===== src/rtl/clint_bus_pkg.sv =====
// Shared types and constants for the CLINT AXI4-Lite arbiter slice.
package clint_bus_pkg;

    localparam int ADDR_W_DEF = 32;
    localparam int DATA_W_DEF = 32;

    localparam logic [1:0] RESP_OKAY   = 2'b00;
    localparam logic [1:0] RESP_SLVERR = 2'b10;

    typedef enum logic [1:0] {
        IDLE = 2'd0,
        ADDR = 2'd1,
        RESP = 2'd2,
        DONE = 2'd3
    } chan_state_t;

endpackage


===== src/rtl/rr_arb2.sv =====
// Two-way round-robin grant: a lone requester wins, a tie goes to the master not served last.
module rr_arb2 (
    input  logic [1:0] req,
    input  logic       last,
    output logic [1:0] grant
);

    // last = 1 means master 1 was served most recently
    always_comb begin
        grant = 2'b00;
        case (req)
            2'b01:   grant = 2'b01;
            2'b10:   grant = 2'b10;
            2'b11:   grant = last ? 2'b01 : 2'b10;
            default: grant = 2'b00;
        endcase
    end

endmodule


===== src/rtl/clint_axil_arbiter.sv =====
// Two-master AXI4-Lite arbiter in front of the CLINT; read and write channels
// are arbitrated independently with one outstanding transaction each.
module clint_axil_arbiter
    import clint_bus_pkg::*;
#(
    parameter int ADDR_W = ADDR_W_DEF,
    parameter int DATA_W = DATA_W_DEF
) (
    input  logic                clk,
    input  logic                rst,

    input  logic [ADDR_W-1:0]   m0_axi_araddr,
    input  logic [2:0]          m0_axi_arprot,
    input  logic                m0_axi_arvalid,
    output logic                m0_axi_arready,
    output logic [DATA_W-1:0]   m0_axi_rdata,
    output logic [1:0]          m0_axi_rresp,
    output logic                m0_axi_rvalid,
    input  logic                m0_axi_rready,
    input  logic [ADDR_W-1:0]   m0_axi_awaddr,
    input  logic [2:0]          m0_axi_awprot,
    input  logic                m0_axi_awvalid,
    output logic                m0_axi_awready,
    input  logic [DATA_W-1:0]   m0_axi_wdata,
    input  logic [DATA_W/8-1:0] m0_axi_wstrb,
    input  logic                m0_axi_wvalid,
    output logic                m0_axi_wready,
    output logic [1:0]          m0_axi_bresp,
    output logic                m0_axi_bvalid,
    input  logic                m0_axi_bready,

    input  logic [ADDR_W-1:0]   m1_axi_araddr,
    input  logic [2:0]          m1_axi_arprot,
    input  logic                m1_axi_arvalid,
    output logic                m1_axi_arready,
    output logic [DATA_W-1:0]   m1_axi_rdata,
    output logic [1:0]          m1_axi_rresp,
    output logic                m1_axi_rvalid,
    input  logic                m1_axi_rready,
    input  logic [ADDR_W-1:0]   m1_axi_awaddr,
    input  logic [2:0]          m1_axi_awprot,
    input  logic                m1_axi_awvalid,
    output logic                m1_axi_awready,
    input  logic [DATA_W-1:0]   m1_axi_wdata,
    input  logic [DATA_W/8-1:0] m1_axi_wstrb,
    input  logic                m1_axi_wvalid,
    output logic                m1_axi_wready,
    output logic [1:0]          m1_axi_bresp,
    output logic                m1_axi_bvalid,
    input  logic                m1_axi_bready,

    output logic [ADDR_W-1:0]   s_axi_araddr,
    output logic [2:0]          s_axi_arprot,
    output logic                s_axi_arvalid,
    input  logic                s_axi_arready,
    input  logic [DATA_W-1:0]   s_axi_rdata,
    input  logic [1:0]          s_axi_rresp,
    input  logic                s_axi_rvalid,
    output logic                s_axi_rready,
    output logic [ADDR_W-1:0]   s_axi_awaddr,
    output logic [2:0]          s_axi_awprot,
    output logic                s_axi_awvalid,
    input  logic                s_axi_awready,
    output logic [DATA_W-1:0]   s_axi_wdata,
    output logic [DATA_W/8-1:0] s_axi_wstrb,
    output logic                s_axi_wvalid,
    input  logic                s_axi_wready,
    input  logic [1:0]          s_axi_bresp,
    input  logic                s_axi_bvalid,
    output logic                s_axi_bready
);

    chan_state_t       rd_state_r;
    logic              rd_owner_r;
    logic              rd_last_r;
    logic [DATA_W-1:0] rd_data_r;
    logic [1:0]        rd_resp_r;
    logic [1:0]        rd_req_s;
    logic [1:0]        rd_grant_s;
    logic              rd_hs_s;
    logic              rd_owner_ready_s;

    chan_state_t       wr_state_r;
    logic              wr_owner_r;
    logic              wr_last_r;
    logic [1:0]        wr_resp_r;
    logic [1:0]        wr_req_s;
    logic [1:0]        wr_grant_s;
    logic              wr_hs_s;
    logic              wr_owner_ready_s;
    logic              aw_ok_s;
    logic              w_ok_s;

    assign rd_req_s = {m1_axi_arvalid, m0_axi_arvalid};
    // A write request needs AW and W together: the CLINT only acts on both at once
    assign wr_req_s = {m1_axi_awvalid & m1_axi_wvalid, m0_axi_awvalid & m0_axi_wvalid};

    rr_arb2 u_rd_arb (
        .req   (rd_req_s),
        .last  (rd_last_r),
        .grant (rd_grant_s)
    );

    rr_arb2 u_wr_arb (
        .req   (wr_req_s),
        .last  (wr_last_r),
        .grant (wr_grant_s)
    );

    assign m0_axi_arready = (rd_state_r == IDLE) & rd_grant_s[0];
    assign m1_axi_arready = (rd_state_r == IDLE) & rd_grant_s[1];
    assign m0_axi_awready = (wr_state_r == IDLE) & wr_grant_s[0];
    assign m1_axi_awready = (wr_state_r == IDLE) & wr_grant_s[1];
    assign m0_axi_wready  = m0_axi_awready;
    assign m1_axi_wready  = m1_axi_awready;

    assign rd_hs_s = (m0_axi_arvalid & m0_axi_arready) | (m1_axi_arvalid & m1_axi_arready);
    assign wr_hs_s = (m0_axi_awvalid & m0_axi_awready) | (m1_axi_awvalid & m1_axi_awready);

    assign rd_owner_ready_s = rd_owner_r ? m1_axi_rready : m0_axi_rready;
    assign wr_owner_ready_s = wr_owner_r ? m1_axi_bready : m0_axi_bready;

    // AW and W each count as accepted once their own ready has been seen
    assign aw_ok_s = ~s_axi_awvalid | s_axi_awready;
    assign w_ok_s  = ~s_axi_wvalid | s_axi_wready;

    assign m0_axi_rdata = rd_data_r;
    assign m1_axi_rdata = rd_data_r;
    assign m0_axi_rresp = rd_resp_r;
    assign m1_axi_rresp = rd_resp_r;
    assign m0_axi_bresp = wr_resp_r;
    assign m1_axi_bresp = wr_resp_r;

    // Read channel FSM
    always_ff @(posedge clk) begin
        if (rst) begin
            rd_state_r    <= IDLE;
            rd_owner_r    <= 1'b0;
            rd_last_r     <= 1'b1;
            rd_data_r     <= '0;
            rd_resp_r     <= RESP_OKAY;
            s_axi_araddr  <= '0;
            s_axi_arprot  <= 3'b000;
            s_axi_arvalid <= 1'b0;
            s_axi_rready  <= 1'b0;
            m0_axi_rvalid <= 1'b0;
            m1_axi_rvalid <= 1'b0;
        end else begin
            case (rd_state_r)
                IDLE: begin
                    if (rd_hs_s) begin
                        rd_owner_r    <= rd_grant_s[1];
                        s_axi_araddr  <= rd_grant_s[1] ? m1_axi_araddr : m0_axi_araddr;
                        s_axi_arprot  <= rd_grant_s[1] ? m1_axi_arprot : m0_axi_arprot;
                        s_axi_arvalid <= 1'b1;
                        rd_state_r    <= ADDR;
                    end
                end
                ADDR: begin
                    if (s_axi_arready) begin
                        s_axi_arvalid <= 1'b0;
                        s_axi_rready  <= 1'b1;
                        rd_state_r    <= RESP;
                    end
                end
                RESP: begin
                    if (s_axi_rvalid) begin
                        s_axi_rready  <= 1'b0;
                        rd_data_r     <= s_axi_rdata;
                        rd_resp_r     <= s_axi_rresp;
                        m0_axi_rvalid <= ~rd_owner_r;
                        m1_axi_rvalid <= rd_owner_r;
                        rd_state_r    <= DONE;
                    end
                end
                DONE: begin
                    if (rd_owner_ready_s) begin
                        m0_axi_rvalid <= 1'b0;
                        m1_axi_rvalid <= 1'b0;
                        rd_last_r     <= rd_owner_r;
                        rd_state_r    <= IDLE;
                    end
                end
                default: rd_state_r <= IDLE;
            endcase
        end
    end

    // Write channel FSM
    always_ff @(posedge clk) begin
        if (rst) begin
            wr_state_r    <= IDLE;
            wr_owner_r    <= 1'b0;
            wr_last_r     <= 1'b1;
            wr_resp_r     <= RESP_OKAY;
            s_axi_awaddr  <= '0;
            s_axi_awprot  <= 3'b000;
            s_axi_awvalid <= 1'b0;
            s_axi_wdata   <= '0;
            s_axi_wstrb   <= '0;
            s_axi_wvalid  <= 1'b0;
            s_axi_bready  <= 1'b0;
            m0_axi_bvalid <= 1'b0;
            m1_axi_bvalid <= 1'b0;
        end else begin
            case (wr_state_r)
                IDLE: begin
                    if (wr_hs_s) begin
                        wr_owner_r    <= wr_grant_s[1];
                        s_axi_awaddr  <= wr_grant_s[1] ? m1_axi_awaddr : m0_axi_awaddr;
                        s_axi_awprot  <= wr_grant_s[1] ? m1_axi_awprot : m0_axi_awprot;
                        s_axi_wdata   <= wr_grant_s[1] ? m1_axi_wdata  : m0_axi_wdata;
                        s_axi_wstrb   <= wr_grant_s[1] ? m1_axi_wstrb  : m0_axi_wstrb;
                        s_axi_awvalid <= 1'b1;
                        s_axi_wvalid  <= 1'b1;
                        wr_state_r    <= ADDR;
                    end
                end
                ADDR: begin
                    if (s_axi_awready) begin
                        s_axi_awvalid <= 1'b0;
                    end
                    if (s_axi_wready) begin
                        s_axi_wvalid <= 1'b0;
                    end
                    if (aw_ok_s && w_ok_s) begin
                        s_axi_bready <= 1'b1;
                        wr_state_r   <= RESP;
                    end
                end
                RESP: begin
                    if (s_axi_bvalid) begin
                        s_axi_bready  <= 1'b0;
                        wr_resp_r     <= s_axi_bresp;
                        m0_axi_bvalid <= ~wr_owner_r;
                        m1_axi_bvalid <= wr_owner_r;
                        wr_state_r    <= DONE;
                    end
                end
                DONE: begin
                    if (wr_owner_ready_s) begin
                        m0_axi_bvalid <= 1'b0;
                        m1_axi_bvalid <= 1'b0;
                        wr_last_r     <= wr_owner_r;
                        wr_state_r    <= IDLE;
                    end
                end
                default: wr_state_r <= IDLE;
            endcase
        end
    end

endmodule


===== config.mk =====
export PLATFORM = ihp-sg13g2
export DESIGN_NAME = clint_axil_arbiter
export DESIGN_NICKNAME = d
export VERILOG_FILES = /design/src/rtl/clint_bus_pkg.sv /design/src/rtl/rr_arb2.sv /design/src/rtl/clint_axil_arbiter.sv
export SDC_FILE = /design/constraint.sdc
export NUM_CORES = 1
export LEC_CHECK = 0
export ABC_CLOCK_PERIOD_IN_PS = 2150
export BUFFER_PORTS_ARGS = -buffer_cell sg13g2_buf_2
export CAP_MARGIN = 25
export CORE_ASPECT_RATIO = 1.1
export CORE_MARGIN = 17
export CORE_UTILIZATION = 51
export CTS_BUF_LIST = sg13g2_buf_4 sg13g2_buf_8 sg13g2_buf_16
export CTS_CLUSTER_DIAMETER = 120
export DETAILED_ROUTE_END_ITERATION = 6
export GPL_ROUTABILITY_DRIVEN = 0
export PLACE_DENSITY = 0.85
export SETUP_SLACK_MARGIN = 0.5
export SLEW_MARGIN = 20
export SYNTH_ARGS = -nofsm -noshare
export SYNTH_HDL_FRONTEND = slang
export SYNTH_SLANG_ARGS = --single-unit

===== constraint.sdc =====
create_clock -name clk -period 2.15 [get_ports clk]
set_input_delay 0.1075 -clock clk [delete_from_list [all_inputs] [get_ports clk]]
set_output_delay 0.1075 -clock clk [all_outputs]
set_load 0.005 [all_outputs]

===== ihp-sg13g2_excerpts/config.mk =====
# Excerpt of ihp-sg13g2/config.mk
# The design's config.mk overrides what is set with ?=.
export DONT_USE_CELLS += \
sg13g2_lgcp_1 \
sg13g2_sighold \
sg13g2_slgcp_1 \
sg13g2_dfrbp_2
export CORE_MARGIN ?= 17.5
export PLACE_DENSITY ?= 0.65
export MIN_ROUTING_LAYER    ?= Metal2
export MAX_ROUTING_LAYER    ?= Metal5

===== ihp-sg13g2_excerpts/tech.lef =====
# Excerpt of ihp-sg13g2/lef/sg13g2_tech.lef
LAYER Metal1
  TYPE ROUTING ;
  DIRECTION HORIZONTAL ;
  PITCH 0.42 ;
  WIDTH 0.16 ;
END Metal1
LAYER Metal2
  TYPE ROUTING ;
  DIRECTION VERTICAL ;
  PITCH 0.48 ;
  WIDTH 0.20 ;
END Metal2
LAYER Metal3
  TYPE ROUTING ;
  DIRECTION HORIZONTAL ;
  PITCH 0.42 ;
  WIDTH 0.20 ;
END Metal3
LAYER Metal4
  TYPE ROUTING ;
  DIRECTION VERTICAL ;
  PITCH 0.48 ;
  WIDTH 0.20 ;
END Metal4
LAYER Metal5
  TYPE ROUTING ;
  DIRECTION HORIZONTAL ;
  PITCH 0.42 ;
  WIDTH 0.20 ;
END Metal5
# Excerpt of ihp-sg13g2/lef/sg13g2_stdcell.lef
SITE CoreSite
  CLASS CORE ;
  SIZE 0.48 BY 3.78 ;
END CoreSite

===== ihp-sg13g2_excerpts/setRC.tcl =====
# Excerpt of ihp-sg13g2/setRC.tcl
# kohm/um and pF/um, for estimates until the routed wires are extracted.
set_layer_rc -layer Metal2 -resistance 2.53519E-03 -capacitance 1.69121E-04
set_layer_rc -layer Metal3 -resistance 1.54329E-03 -capacitance 1.82832E-04
set_layer_rc -layer Metal4 -resistance 6.31424E-04 -capacitance 1.66454E-04
set_layer_rc -layer Metal5 -resistance 6.84051E-04 -capacitance 8.57431E-05
set_wire_rc -signal -resistance 2.07259E-03 -capacitance 1.73072E-04
set_wire_rc -clock -resistance 2.48603E-03 -capacitance 1.44812E-04

===== ihp-sg13g2_excerpts/cells.lib =====
/* Parts of the Liberty data used for synthesis and timing (excerpt, values as in the source). It
   holds, for a selection of cell families, the type with the most total area after synthesis of the
   first run. Some cells of the worst setup path after layout of the first run are included. Some of
   that path's arcs have their delay table, in full. Other cells, attributes and tables are omitted.
   */
/* ihp-sg13g2/lib/sg13g2_stdcell_typ_1p20V_25C.lib */
library (sg13g2_stdcell_typ_1p20V_25C) {
  delay_model : table_lookup;
  capacitive_load_unit (1,pf);
  leakage_power_unit : "1pW";
  time_unit : "1ns";
  voltage_unit : "1V";
  nom_temperature : 25;
  nom_voltage : 1.2;
  operating_conditions (sg13g2_stdcell_typ_1p20V_25C) {
    process : 1;
    temperature : 25;
    voltage : 1.2;
  }
  lu_table_template (TIMING_DELAY_7x7ds1) {
    variable_1 : input_net_transition;
    variable_2 : total_output_net_capacitance;
  }
  cell (sg13g2_a21oi_1) {
    area : 9.072;
    cell_leakage_power : 114.477;
    pin (Y) {
      direction : "output";
      function : "!((A1*A2)+B1)";
    }
    pin (A1) {
      direction : "input";
      capacitance : 0.00301392;
    }
    pin (A2) {
      direction : "input";
      capacitance : 0.00304949;
    }
    pin (B1) {
      direction : "input";
      capacitance : 0.00287829;
    }
  }
  cell (sg13g2_buf_2) {
    area : 9.072;
    pin (X) {
      direction : "output";
      function : "A";
      timing () {
        related_pin : "A";
        timing_sense : positive_unate;
        timing_type : combinational;
        cell_rise (TIMING_DELAY_7x7ds1) {
          index_1 ("0.0186, 0.0966, 0.174, 0.3294, 0.6408, 1.263, 2.5074");
          index_2 ("0.001, 0.0468, 0.078, 0.1296, 0.216, 0.36, 0.6");
          values ( \
            "0.0560683, 0.126202, 0.169967, 0.241918, 0.362315, 0.562233, 0.895548", \
            "0.0935084, 0.164723, 0.20844, 0.280341, 0.400506, 0.601202, 0.934418", \
            "0.117733, 0.190429, 0.234213, 0.306203, 0.42641, 0.626761, 0.960431", \
            "0.152792, 0.229717, 0.272788, 0.344359, 0.46425, 0.664215, 0.997503", \
            "0.200937, 0.287749, 0.330368, 0.401223, 0.520785, 0.719891, 1.05289", \
            "0.26609, 0.368462, 0.411913, 0.48229, 0.601108, 0.800279, 1.13212", \
            "0.354724, 0.48041, 0.528316, 0.600564, 0.719995, 0.917843, 1.24889" \
          );
        }
      }
    }
    pin (A) {
      direction : "input";
      capacitance : 0.00261926;
    }
  }
  cell (sg13g2_dfrbpq_1) {
    area : 48.9888;
    cell_leakage_power : 510.516;
    pin (Q) {
      direction : "output";
      function : "IQ";
    }
    pin (CLK) {
      direction : "input";
      capacitance : 0.00276968;
    }
    pin (D) {
      direction : "input";
      capacitance : 0.00141962;
    }
    pin (RESET_B) {
      direction : "input";
      capacitance : 0.00508666;
    }
    ff (IQ,IQN) {
      clear : "RESET_B'";
      clocked_on : "CLK";
      next_state : "D";
    }
  }
  cell (sg13g2_dfrbpq_2) {
    area : 50.8032;
    pin (Q) {
      direction : "output";
      function : "IQ";
      timing () {
        related_pin : "CLK";
        timing_sense : non_unate;
        timing_type : rising_edge;
        cell_rise (TIMING_DELAY_7x7ds1) {
          index_1 ("0.0186, 0.0966, 0.174, 0.3294, 0.6408, 1.263, 2.5074");
          index_2 ("0.001, 0.0468, 0.078, 0.1296, 0.216, 0.36, 0.6");
          values ( \
            "0.167479, 0.239245, 0.282804, 0.354412, 0.474129, 0.673521, 1.006", \
            "0.205028, 0.276785, 0.320311, 0.392013, 0.511729, 0.711206, 1.04357", \
            "0.230715, 0.302456, 0.345941, 0.417511, 0.537241, 0.736556, 1.0695", \
            "0.269105, 0.340814, 0.384362, 0.455974, 0.575667, 0.774967, 1.10725", \
            "0.3243, 0.396061, 0.439583, 0.511148, 0.630938, 0.830225, 1.16242", \
            "0.400433, 0.47233, 0.515871, 0.587529, 0.707205, 0.906748, 1.23883", \
            "0.502744, 0.575123, 0.618683, 0.690349, 0.810033, 1.00941, 1.34157" \
          );
        }
      }
    }
    pin (CLK) {
      direction : "input";
      capacitance : 0.00277906;
    }
    pin (D) {
      direction : "input";
      capacitance : 0.00142328;
    }
    pin (RESET_B) {
      direction : "input";
      capacitance : 0.00513072;
    }
    ff (IQ,IQN) {
      clear : "RESET_B'";
      clocked_on : "CLK";
      next_state : "D";
    }
  }
  cell (sg13g2_nand2_1) {
    area : 7.2576;
    cell_leakage_power : 81.2456;
    pin (Y) {
      direction : "output";
      function : "!(A*B)";
    }
    pin (A) {
      direction : "input";
      capacitance : 0.00288593;
    }
    pin (B) {
      direction : "input";
      capacitance : 0.00297812;
    }
  }
  cell (sg13g2_o21ai_1) {
    area : 9.072;
    cell_leakage_power : 126.64;
    pin (Y) {
      direction : "output";
      function : "!((A1+A2)*B1)";
    }
    pin (A1) {
      direction : "input";
      capacitance : 0.00337155;
    }
    pin (A2) {
      direction : "input";
      capacitance : 0.0033406;
    }
    pin (B1) {
      direction : "input";
      capacitance : 0.00320963;
    }
  }
}

Word-level counts from Yosys, hierarchy flattened
Cells that the tools add are included.
- register bits after elaboration: 159
- bits of input ports: 265
- output and inout port bits: 193
- logic and storage cells: 134
- equal/unequal tests: 22
- multiplexer cells: 46
- bitwise logic cells: 18
- reduce and logical (&&, ||, !) cells: 24
- operators by type and width (kind ; number):
    $mux W32 ; 3
    $reduce_and A3 Y1 ; 7
    $mux W2 ; 10
    $ne A2 B2 Y1 const B ; 10
    $pmux W1 S2 ; 9
    $mux W1 ; 17
    $eq A2 B2 Y1 const B ; 8
    $pmux W2 S4 ; 2
    $pmux W2 S3 ; 2
    $reduce_and A2 Y1 ; 6
    $reduce_bool A2 Y1 ; 6
    $and A1 B1 Y1 ; 10
    $eq A2 B1 Y1 const B ; 4
    $reduce_and A4 Y1 ; 2
    $mux W3 ; 2
    $logic_not A2 Y1 ; 2
    $mux W4 ; 1
    $not A1 Y1 ; 4
    $or A1 B1 Y1 ; 4
    $logic_and A1 B1 Y1 ; 1

Logic depth before layout (Yosys ltp)
Gate-level depths: netlist of the first run.
- depth in word-level cells: 8
- depth in mapped cells: 7

Hierarchy
From an unflattened synthesis of the first run, not the netlist that was laid out.
- cells, all modules: 936
- area, all modules: 16313.2 sq um
- by module, submodules not included (module ; times used ; cells each ; area each (sq um) ; sequential area each (sq um)):
    clint_axil_arbiter ; 1 ; 928 ; 16247.9 ; 7789.2
    rr_arb2 ; 2 ; 4 ; 32.7 ; 0.0

Worst setup path before layout of the first run
Ideal clock, no wire load.
- kind: register -> register
- from: reg wr_state_r[1]
- to: reg s_axi_awaddr[10]
- setup time: 0.138 ns
- arrival: 0.764 ns
- required time: 2.012 ns
- setup slack: 1.248 ns
- stages on the path, launching flop included: 8
- clock period less this slack: 0.902 ns
- cell sequence: dfrbpq_1 > buf_8 > nor2_2 > nand2b_2 > buf_8 > buf_16 > buf_8 > a221oi_1
- longest elaborated chain between the ends: 5
- elaborated cells between the ends (all ways): 7
- those cells by class: bitwise: 5; reduce/logical: 2
- RTL lines (what ; line ; text):
    start: declaration ; clint_axil_arbiter.sv:83 ; chan_state_t wr_state_r;
    start signal: assignment ; clint_axil_arbiter.sv:192 ; wr_state_r <= IDLE;
    start signal: assignment ; clint_axil_arbiter.sv:216 ; wr_state_r <= ADDR;
    start signal: assignment ; clint_axil_arbiter.sv:228 ; wr_state_r <= RESP;
    $logic_not A2 Y1 (*) ; clint_axil_arbiter.sv:112, clint_axil_arbiter.sv:113, clint_axil_arbiter.sv:206 ;
    $and A1 B1 Y1 (on tied branches) ; clint_axil_arbiter.sv:112, clint_axil_arbiter.sv:113 ;
    $and A1 B1 Y1 ; clint_axil_arbiter.sv:118 ; assign wr_hs_s = (m0_axi_awvalid & m0_axi_awready) | (m1_axi_awvalid & m1_axi_awready);
    $or A1 B1 Y1 ; clint_axil_arbiter.sv:118 ;
    $reduce_and A2 Y1 (no source line) (*) ; -- ;
    end signal: assignment ; clint_axil_arbiter.sv:210 ; s_axi_awaddr <= wr_grant_s[1] ? m1_axi_awaddr : m0_axi_awaddr;
    end: declaration ; clint_axil_arbiter.sv:60 ; output logic [ADDR_W-1:0] s_axi_awaddr,
Mark *: on every way between the ends. The rest lies on a longest branch, timed or not.
A chain may end at the register's enable or synchronous reset.

Final worst setup path of the first run
- from: reg wr_last_r
- to: reg s_axi_awaddr[16]
- longest elaborated chain between the ends: 6
- elaborated cells between the ends (all ways): 9
- those cells by class: mux: 3; bitwise: 5; reduce/logical: 1
- RTL lines (what ; line ; text):
    start: declaration ; clint_axil_arbiter.sv:85 ; logic wr_last_r;
    start signal: assignment ; clint_axil_arbiter.sv:244 ; wr_last_r <= wr_owner_r;
    $mux W2 (*) ; rr_arb2.sv:14 ; 2'b11: grant = last ? 2'b01 : 2'b10;
    $pmux W2 S3 (*) ; rr_arb2.sv:11 ; case (req)
    $and A1 B1 Y1 (on tied branches) ; clint_axil_arbiter.sv:112, clint_axil_arbiter.sv:113 ;
    $and A1 B1 Y1 ; clint_axil_arbiter.sv:118 ;
    $or A1 B1 Y1 ; clint_axil_arbiter.sv:118 ;
    $reduce_and A2 Y1 (no source line) ; -- ;
Marked as above.

Use of the excerpt's cells after synthesis of the first run
- cells by type (cell type ; number ; total area (sq um)):
    dfrbpq_1 ; 159 ; 7789.2
    a21oi_1 ; 159 ; 1442.4
    nand2_1 ; 149 ; 1081.4
    o21ai_1 ; 75 ; 680.4
    buf_2 ; 22 ; 199.6
    other types (20) ; 337 ; 3603.3
    all cells ; 901 ; 14796.3

Cell delays on the worst setup path of the routed design of the first run
Extracted parasitics: loads include the wires, and delays are computed at the effective capacitance, not at the whole load.
- kind: register -> register
- launch clock arrival: 0.3622 ns
- arcs (cell type ; timing arc ; transitions ; wire delay to the input (ns) ; input transition (ns) ; load capacitance (pF) ; arc delay (ns)):
    dfrbpq_2 ; CLK to Q ; rise to rise ; 0.0000 ; 0.0275 ; 0.0287 ; 0.2149
    nand3_1 ; B to Y ; rise to fall ; 0.0005 ; 0.0693 ; 0.0161 ; 0.1651
    nand2b_2 ; B to Y ; fall to rise ; 0.0002 ; 0.1535 ; 0.0310 ; 0.1164
    buf_4 ; A to X ; rise to rise ; 0.0002 ; 0.0972 ; 0.0393 ; 0.1441
    buf_2 ; A to X ; rise to rise ; 0.0008 ; 0.0560 ; 0.0318 ; 0.1209
    buf_2 ; A to X ; rise to rise ; 0.0007 ; 0.0745 ; 0.0223 ; 0.1157
    nand2_1 ; B to Y ; rise to fall ; 0.0002 ; 0.0564 ; 0.0067 ; 0.0720
    a221oi_1 ; B1 to Y ; fall to rise ; 0.0001 ; 0.0514 ; 0.0075 ; 0.1649
    dlygate4sd3_1 ; A to X ; rise to rise ; 0.0001 ; 0.1593 ; 0.0028 ; 0.4162
- arrival: 1.8953 ns
- required time: 2.4007 ns
- setup slack: 0.5055 ns

==> results of run 1 <==
repair_timing:
action | in CTS | in global routing
endpoints found under the hold margin | 141 | 0
setup endpoints to repair | 0 | 61
hold buffers | 210 | 0
setup buffers | 0 | 9
resized for setup | 0 | 16
synthesized netlist by cell type, types with 6 or more instances:
cell,n,share of area (%)
a21oi_1,159,9.7
dfrbpq_1,159,53
nand2_1,149,7.3
inv_1,78,2.9
o21ai_1,75,4.6
a221oi_1,72,7.1
buf_1,60,2.9
nand3b_1,36,3.1
buf_2,22,1.3
buf_4,22,2.2
buf_8,15,2.4
nand3_1,13,0.80
and2_1,7,0.43
nand2b_1,6,0.37
nor2_1,6,0.29
power by group through the flow:
stage	combinational [W]	sequential (W)	clock, W
after global placement	0.00118	0.00460	0
final	0.00170	0.00462	0.00333
after floorplan	0.000699	0.00459	0
after CTS	0.00152	0.00459	0.00321
after detailed placement	0.00122	0.00461	0
after global routing	0.00181	0.00464	0.00343
placed cells by master, fill, tap and decap left out:
cell type,instances
dlygate4sd3_1,210
nor2_1,5
nand3b_1,36
nor2b_1,3
buf_16,16
nand2_1,149
a21o_1,1
dfrbpq_1,158
nand2b_1,5
dfrbpq_2,1
buf_4,1
mux2_1,4
nand2b_2,2
or2_1,2
tiehi,159
inv_1,79
o21ai_1,75
a22oi_1,3
buf_1,104
nor2_2,3
nor3_1,3
and2_1,7
nand3_1,13
a221oi_1,72
buf_2,473
nor2b_2,1
a21oi_1,159
buf_8,33
critical path: stages (launching register included):
cell and delay (ns):
dfrbpq_2 0.21, nand3_1 0.17, nand2b_2 0.12, buf_4 0.14, buf_2 0.12, buf_2 0.12
nand2_1 0.07, a221oi_1 0.16, dlygate4sd3_1 0.42
worst paths after layout:
path,start,endpoint,slack (ns)
worst max-delay path,wr_last_r,s_axi_awaddr[16],0.51
worst min-delay path,m1_axi_awaddr[24],s_axi_awaddr[24],0.01
worst max register to register,wr_last_r,s_axi_awaddr[16],0.51
worst min register to register,m0_axi_bvalid,m0_axi_bvalid,0.30
state kept, by name, summed over array words and instances, names as in the netlist, 2 cells and up:
| signal | count |
|---|---|
| m0_axi_bresp | 2 |
| m0_axi_rdata | 32 |
| m0_axi_rresp | 2 |
| rd_state_r | 2 |
| s_axi_araddr | 32 |
| s_axi_arprot | 3 |
| s_axi_awaddr | 32 |
| s_axi_awprot | 3 |
| s_axi_wdata | 32 |
| s_axi_wstrb | 4 |
| wr_state_r | 2 |
kinds of logic (layout without fill, tap and decap cells):
group | count (synthesis) | count (layout) | synth area share, %
AO/OA/AOI/OAI | 310 | 310 | 21.7
buffers and inverters | 198 | 916 | 12.0
flip-flops | 159 | 159 | 52.6
multiplexers | 4 | 4 | 0.491
other | 1 | 159 | 0.0491
AND/OR/NAND/NOR | 229 | 229 | 13.1
cell type report:
cell class	instances	area [sq um]
multi-input combinational	543	5230
timing repair buffer	788	8490
inverter	78	425
tie	159	1150
fill	759	3520
sequential	159	7790
clock buffer	49	1500
clock inverter	1	5.44
through the flow:
stage / cell area, sq um / std cells / hold slack (ns) / worst slack, ns
after floorplan: 15900 / 1059 / 0.213 / 1.25
after global placement: 19600 / 1508 / 0.278 / 0.771
after detailed placement: 19600 / 1508 / 0.279 / 0.695
after CTS: 24500 / 1768 / 0.00149 / 0.509
after global routing: 24600 / 1777 / 0.00366 / 0.476
final: 24600 / 1777 / 0.0124 / 0.505
layer usage:
| layer | up-vias | track usage [%] |
|---|---|---|
| Metal1 | 4807 | - |
| Metal2 | 5405 | 54.1 |
| Metal3 | 1230 | 24.3 |
| Metal4 | 18 | 6.87 |
| Metal5 | - | 0 |
==> flow_summary.json, run 1 <==
{
  "p_per_area_nw_per_um2": 392,
  "relSlewSlack_pct": 86.3,
  "cts_tree": "done",
  "clock_sinks": 159,
  "grt_max_degree": 17,
  "status": "complete, but fails checks",
  "num_vias": 11500,
  "rsz0062_at_grt": "no",
  "dieHeight_um": 213,
  "antenna_found_initial": 0,
  "area_growth_pct": 66.3,
  "clk_latency_ns": 0.37,
  "synthCells": 901,
  "netSwitchingPower_w": 0.00216,
  "num_io_pins": 458,
  "dpl.hpwl_um": 36500,
  "wl_metal2_um": 31000,
  "drt-pass1-iter-count": 5,
  "grt.overflow.total": 0,
  "wl_per_cell_um": 36.8,
  "max_cap_violations": 0,
  "tap-cell-count": 0,
  "dominantRegCellSynth": "dfrbpq_1",
  "core_area_sq_um": 28100,
  "grt_pass1_wl_um": 92400,
  "drv_fanout": 1,
  "hold_viol": 0,
  "antennaDiodeCount": 0,
  "synth_area_sq_um": 14800,
  "ant_nets": 0,
  "fin_crit_ns": 1.64,
  "cts.clk_slew.worst_paths_ns": 0.03,
  "synth.yosys.seq_area_share_pct": 52.6,
  "syn_area_per_cell_sq_um": 16.4,
  "path_class": "reg -> reg",
  "cp.required_ns": 2.40,
  "track_usage_pct": 20.2,
  "fmax_mhz": 608,
  "worstMarginPinSlew_ns": 0.344,
  "detail_route.iter0.violations": 1287,
  "start_kind": "flop",
  "clockPowerShare_pct": 34.5,
  "ir_worst_vdd_uv": 10300,
  "clock_path_buffers": 3,
  "yosys_warnings": 1,
  "ys_types": 25,
  "die-area_sq_um": 41800,
  "drive_gt1_share_pct": 29.8,
  "nets": 2043,
  "hold_depth": 3,
  "end_kind": "flop",
  "min_path_type": "in -> reg",
  "die_width_um": 196,
  "slew_violations": 0,
  "reg2regPathDepth": 8,
  "ys_ff_latch": 159,
  "wl_metal4_um": 11500,
  "finalSetupTns_ns": 0,
  "crit_arrival_ns": 1.90,
  "leakagePower_nw": 509,
  "top_layer": "Metal5",
  "power_frac_comb_pct": 17.6,
  "swShare_pct": 22.4,
  "wl_metal3_um": 22900,
  "power.internal_w": 0.00748,
  "post-route-util_pct": 87.5,
  "total_power_w": 0.00965,
  "core.rowCount": 46,
  "root_buffer": "buf_8",
  "finalCritPeriodShare_pct": 76.5,
  "via_per_inst": 6.45,
  "setup_viol": 0,
  "finalWirelength_um": 65400,
  "power.sequential.fraction_pct": 47.9,
  "htreeDepth": 5,
  "numCtsBuffers": 49,
  "portBuffers": 457,
  "drc": 0,
  "start_util_pct": 52.6,
  "finClkSkew_ns": 0.00883,
  "grt_pass1_vias": 11000,
  "failed_checks": "max-fanout violations",
  "worstPathMaxFanout": 7
}
Power figures use the tool's default switching activity.
==> run 2, diff against run 1 <==
ABC_CLOCK_PERIOD_IN_PS = 1700   (was 2150)
CORE_UTILIZATION = 48   (was 51)
PLACE_DENSITY = 0.81   (was 0.85)
clock period = 1.7 ns   (was 2.15 ns; I/O delays follow)
==> flow_summary.json, run 2 (synthesis results as in run 1) <==
{
  "fmax_mhz": 781,
  "dieHeight_um": 218,
  "dpl.hpwl_um": 36000,
  "num_io_pins": 458,
  "slew_violations": 0,
  "antennaDiodeCount": 0,
  "numCtsBuffers": 49,
  "start_util_pct": 48.8,
  "fill_cells": 887,
  "finalCritPeriodShare_pct": 75.3,
  "ir_worst_vdd_uv": 8140,
  "tap-cell-count": 0,
  "leakagePower_nw": 604,
  "place_area_sq_um": 19700,
  "max_cap_violations": 0,
  "antenna_found_initial": 0,
  "drc": 0,
  "path_class": "reg -> reg",
  "setup_viol": 0,
  "crit_arrival_ns": 1.48,
  "cp_slowest_cell": "a221oi_1",
  "clock_path_buffers": 3,
  "failed_checks": "max-fanout violations",
  "grt_pass1_vias": 10700,
  "crit_chain": "nand3_1, nor2b_2, buf_1, buf_8, buf_1, a21oi_1, a221oi_1",
  "core_area_sq_um": 30300,
  "cpPeakStageDelay_ns": 0.21,
  "layout_commonest_cell": "buf_2",
  "drive_gt1_share_pct": 31.5,
  "cp.required_ns": 1.90,
  "worstMarginPinSlew_ns": 0.383,
  "cts_tree": "done",
  "area_growth_pct": 72.1,
  "clk_latency_ns": 0.37,
  "nets": 2096,
  "end_kind": "flop",
  "wl_per_cell_um": 33.7,
  "drt-pass1-iter-count": 7,
  "finalSetupTns_ns": 0,
  "core.rowCount": 48,
  "cts.clk_slew.worst_paths_ns": 0.03,
  "relSlewSlack_pct": 84.7,
  "postLayoutCellArea_sq_um": 25500,
  "final_cell_mix": "492 x buf_2, 230 x dlygate4sd3_1, 159 x tiehi",
  "finalWirelength_um": 61600,
  "die_width_um": 201,
  "worstPathMaxFanout": 8,
  "detail_route.iter0.violations": 1034,
  "die-area_sq_um": 43900,
  "drv_fanout": 1,
  "grt.overflow.total": 0,
  "hold_viol": 0,
  "track_usage_pct": 17.5,
  "min_path_type": "in -> reg",
  "p_per_area_nw_per_um2": 476,
  "critPathTopFamily": "buffers and inverters",
  "rsz0062_at_grt": "yes",
  "via_per_inst": 6.20,
  "status": "complete, but fails checks",
  "grt_pass1_wl_um": 85300,
  "clock_sinks": 159,
  "multiInputGateArea_sq_um": 5260,
  "seq_area_sq_um": 7790,
  "crit_top_cell": "buf_1",
  "portBuffers": 457,
  "root_buffer": "buf_8",
  "fin_crit_ns": 1.28,
  "cp_num_buf_inv": 3,
  "htreeDepth": 5,
  "finClkSkew_ns": 0.00861,
  "start_kind": "flop",
  "num_vias": 11400,
  "ant_nets": 0,
  "grt_max_degree": 17
}
[run 2: area by class of cell]
class,instances,share of cell area [%]
clock buffers,49,5.91
clock inverters,1,0.0214
inverters,78,1.67
flip-flops and latches,159,30.6
multi-input cells,543,20.6
repair buffers,841,36.6
tie cells,159,4.53
[run 2: path summary, 6_finish.rpt]
| path | start | endpoint | slack (ns) | cells after the start |
|---|---|---|---|---|
| worst min-delay path | m1_axi_araddr[18] | s_axi_araddr[18] | 0.02 | 4 |
| worst max-delay path | wr_last_r | s_axi_awaddr[26] | 0.42 | 7 |
| worst max register to register | wr_last_r | s_axi_awaddr[26] | 0.42 | 7 |
| worst min register to register | m1_axi_bvalid | m1_axi_bvalid | 0.30 | 2 |
[run 2: metrics by stage]
step	total power, W	setup slack (ns)	instances	hold WS [ns]	util, %
2_1_floorplan	0.00669	0.798	1059	0.191	-
3_3_place_gp	0.00733	0.426	1521	0.257	64.9
3_5_place_dp	0.00738	0.357	1521	0.258	64.9
4_1_cts	0.0118	0.462	1812	0.00162	82.7
5_1_grt	0.0124	0.404	1830	0.0165	84.0
6_report	0.0121	0.420	1830	0.0234	84.0
[run 2: repair_timing]
item	4_1_cts	5_1_grt
hold buffers	229	1
pin swaps	4	11
hold endpoints to repair	146	1
gates resized for setup	20	60
setup endpoints to repair	77	128
setup buffers	12	17
[run 2: report_power, final]
group          internal (W)  switching [W]
Sequential          0.00564       0.000198
Combinational       0.00108        0.00108
Clock               0.00279        0.00133
[run 2: per-layer routing]
metal	routed length (um)	share of wire, %	global-route usage (%)	up-vias
Metal1	-	-	-	4905
Metal2	30300	49	46.4	5379
Metal3	22200	36	21.8	1054
Metal4	9110	15	4.74	17
Metal5	74	0.12	0	-
[run 2: tightest hold or removal path: cells and delay by family]
kind            cells  cell delay [ns]
compound gates      2             0.11
simple gates        1             0.10
buf+inv             1             0.06
==> run 3, diff against run 2 <==
ABC_AREA = 1   (was not set)
ABC_CLOCK_PERIOD_IN_PS = 1200   (was 1700)
CORE_UTILIZATION = 50   (was 48)
clock period = 1.2 ns   (was 1.7 ns; I/O delays follow)
==> flow_summary.json, run 3 <==
{
  "synth_compound_area_share_pct": 12.8,
  "dominantRegCellSynth": "dfrbpq_1",
  "start_util_pct": 51.0,
  "yosys.area.top_type_share_pct": 46.2,
  "synthTopCellsByCount": "159 x dfrbpq_1, 147 x o21ai_1, 141 x nor2_2",
  "worst_endpoint": "s_axi_awaddr[9]$_SDFFE_PP0P_/D",
  "syn_area_per_cell_sq_um": 15.4,
  "portBuffers": 457,
  "num_io_pins": 458,
  "die_width_um": 209,
  "dpl.hpwl_um": 35500,
  "synth.most_common_cell": "dfrbpq_1",
  "synth-xor-area-share_pct": 0,
  "worstEpCategory": "register input",
  "grt_max_degree": 17,
  "core.rowCount": 50,
  "synth.yosys.seq_area_share_pct": 46.2,
  "root_buffer": "buf_8",
  "synth_area_sq_um": 16800,
  "ys_types": 25,
  "synth_comb_area_leader": "simple AND/OR/NAND/NOR gates",
  "error_line": "[ERROR DPL-0033] detailed placement checks failed during check placement.",
  "ys_ff_latch": 159,
  "yosysTopAreaCell": "dfrbpq_1",
  "clock_path_buffers": 3,
  "failed_stage": "5_1_grt",
  "synth_mux_area_share_pct": 0,
  "yosys_warnings": 1,
  "yosys.area_share.simple_pct": 27.8,
  "place_area_sq_um": 22000,
  "status": "stopped before the end",
  "clock_sinks": 159,
  "dieHeight_um": 227,
  "place_ws_ns": -0.0201,
  "yosys-top-cells-area": "dfrbpq_1 46%, nor2_2 9.1%, o21ai_1 7.9%",
  "antenna_found_initial": 0,
  "numCtsBuffers": 49,
  "synthCells": 1096,
  "htreeDepth": 5
}
## run 3: cell count changes after synthesis, moves of 50 or more
cell / before / now
nor2_2: 2 / 141
a21oi_1: 159 / 86
a221oi_1: 72 / 0
o21ai_1: 75 / 147
nor3_2: 0 / 70
nor2b_1: 4 / 72
inv_1: 78 / 128
## run 3: kinds of logic after synthesis
| family | Yosys count |
|---|---|
| AOI/OAI and AO/OA | 236 |
| other | 1 |
| DFF | 159 |
| and+or+nand+nor | 459 |
| buffers and inverters | 241 |
## run 3: per-stage QoR
stage	std cells	TNS [ns]
4_1_cts	2072	0
3_5_place_dp	1731	-0.0456
2_1_floorplan	1254	0
3_3_place_gp	1731	0
## run 3: what timing repair did
action	in CTS
setup buffers	62
hold endpoints to repair	147
hold buffers	227
endpoints found under the setup margin	352
resized for setup	198
pin swaps	40
==> run 4, diff against run 3 <==
CORE_ASPECT_RATIO = not set   (was 1.1)
CORE_UTILIZATION = 40   (was 50)
CTS_BUF_LIST = not set   (was sg13g2_buf_4 sg13g2_buf_8 sg13g2_buf_16)
CTS_CLUSTER_DIAMETER = not set   (was 120)
PLACE_DENSITY = not set   (was 0.81)
PLACE_DENSITY_LB_ADDON = 0.15   (was not set)
SETUP_SLACK_MARGIN = not set   (was 0.5)
==> flow_summary.json, run 4 <==
{
  "status": "complete, but fails checks",
  "failed_checks": "max-fanout violations",
  "yosys-top-cells-area": "dfrbpq_1 46%, nor2_2 9.1%, o21ai_1 7.9%",
  "htreeDepth": 5,
  "finClkSkew_ns": 0.0203,
  "grt_pass1_wl_um": 76700,
  "core_area_sq_um": 41000,
  "antennaDiodeCount": 0,
  "place_area_sq_um": 22300,
  "dominantRegCellSynth": "dfrbpq_1",
  "relSlewSlack_pct": 89.6,
  "cpPeakStageDelay_ns": 0.17,
  "holdCritStartpoint": "m0_axi_wdata[28]",
  "clock_sinks": 159,
  "final_cell_mix": "482 x buf_2, 232 x dlygate4sd3_1, 159 x tiehi",
  "finalWirelength_um": 52800,
  "post-route-util_pct": 69.4,
  "yosys_warnings": 1,
  "num_io_pins": 458,
  "grt_max_degree": 17,
  "via_per_inst": 5.06,
  "clk_latency_ns": 0.38,
  "synthTopCellsByCount": "159 x dfrbpq_1, 147 x o21ai_1, 141 x nor2_2",
  "path_class": "reg -> reg",
  "root_buffer": "buf_8",
  "tap-cell-count": 0,
  "die_width_um": 239,
  "placedCellCount": 1748,
  "yosys.area.top_type_share_pct": 46.2,
  "fin_crit_ns": 1.19,
  "drive_gt1_share_pct": 41.1,
  "max_cap_violations": 0,
  "synthCells": 1096,
  "drv_fanout": 1,
  "min_path_type": "in -> reg",
  "setup_viol": 0,
  "finalCritPeriodShare_pct": 99.3,
  "clock_path_buffers": 3,
  "die-area_sq_um": 57200,
  "worstPathMaxFanout": 6,
  "leakagePower_nw": 1070,
  "area_growth_pct": 68.7,
  "ir_worst_vdd_uv": 15300,
  "end_kind": "flop",
  "worstMarginPinSlew_ns": 0.261,
  "cts.clk_slew.worst_paths_ns": 0.03,
  "cts_tree": "done",
  "grt.overflow.total": 0,
  "p_per_area_nw_per_um2": 693,
  "detail_route.iter0.violations": 698,
  "ys_types": 25,
  "synth.yosys.seq_area_share_pct": 46.2,
  "slew_violations": 0,
  "nets": 2308,
  "cp.required_ns": 1.45,
  "grt_pass1_vias": 10400,
  "hold_viol": 0,
  "ys_ff_latch": 159,
  "antenna_found_initial": 0,
  "layout_commonest_cell": "buf_2",
  "postLayoutCellArea_sq_um": 28400,
  "drt-pass1-iter-count": 5,
  "fmax_mhz": 839,
  "synth.most_common_cell": "dfrbpq_1",
  "syn_area_per_cell_sq_um": 15.4,
  "start_kind": "flop",
  "dpl.hpwl_um": 36900,
  "drc": 0,
  "numCtsBuffers": 49,
  "rsz0062_at_grt": "yes",
  "cp_slowest_cell": "dfrbpq_1",
  "core.rowCount": 53,
  "synth_area_sq_um": 16800,
  "wl_per_cell_um": 25.9,
  "yosysTopAreaCell": "dfrbpq_1",
  "start_util_pct": 41.1,
  "dieHeight_um": 239,
  "num_vias": 10300,
  "cp-startpoint": "wr_last_r",
  "track_usage_pct": 11.7,
  "portBuffers": 457,
  "final_cells": 2042,
  "crit_chain": "inv_2, o21ai_1, buf_2, buf_16, buf_2, buf_8, buf_4, nand2_1, o21ai_1, nor2_2, nor3_2",
  "r2r-start": "wr_last_r",
  "ant_nets": 0,
  "crit_arrival_ns": 1.45
}
-- run 4: layout make-up --
class,instances,area (sq um)
Clock inverter,1,5.44
Timing Repair Buffer,850,10300
Multi-Input combinational cell,695,6940
Sequential cell,159,7790
Tie cell,159,1150
Inverter,129,724
Clock buffer,49,1500
Fill cell,1875,12500
-- run 4: final timing paths --
path,endpoint,slack [ns],cells past startpoint
hold / removal,s_axi_wdata[28],0.02,5
setup / recovery,s_axi_awaddr[18],0.008,11
setup reg to reg,s_axi_awaddr[18],0.008,11
hold reg to reg,s_axi_arvalid,0.30,2
-- run 4: worst max-delay path: cells and delay by family, from the launching register on --
kind,cells,cell delay [ns]
AOI/OAI and AO/OA,2,0.17
buffers and inverters,6,0.55
DFF,1,0.17
and+or+nand+nor,3,0.18
-- run 4: what timing repair did --
item / CTS / global route
setup buffers: 1 / 13
setup endpoints to repair: 19 / 76
pin swaps: 5 / 51
endpoints found under the hold margin: 153 / 1
gates resized for setup: 6 / 101
hold buffers: 231 / 1
-- run 4: cells by family (layout without fill, tap and decap cells) --
family / count (synthesis) / after routing / synth area share (%)
compound gates: 236 / 236 / 12.8
buf+inv: 241 / 1029 / 13.2
flops: 159 / 159 / 46.2
other cells: 1 / 159 / 0.0431
simple gates: 459 / 459 / 27.8
-- run 4: metrics by stage --
stage          total power [W]  TNS, ns  setup WS, ns  hold slack [ns]
2_1_floorplan           0.0117        0         0.147            0.181
3_3_place_gp            0.0131        0        0.0542            0.263
3_5_place_dp            0.0132    -1.13        -0.109            0.268
4_1_cts                 0.0194        0       0.00134        0.0000660
5_1_grt                 0.0205    -2.99        -0.102           0.0101
6_report                0.0197        0       0.00794           0.0192
-- run 4: per-layer routing --
| layer | global-route usage [%] | vias to the layer above | routed length (um) |
|---|---|---|---|
| Metal5 | 0 | - | 3 |
| Metal4 | 0.419 | 2 | 2280 |
| Metal3 | 17.3 | 276 | 21900 |
| Metal2 | 30.4 | 4755 | 28600 |
| Metal1 | - | 5295 | - |
-- run 4: where the power goes --
group	internal, W	switching, W	total, W
Combinational	0.00270	0.00239	0.00510
Sequential	0.00843	0.000412	0.00885
Clock	0.00395	0.00180	0.00576
Total	0.0151	0.00461	0.0197
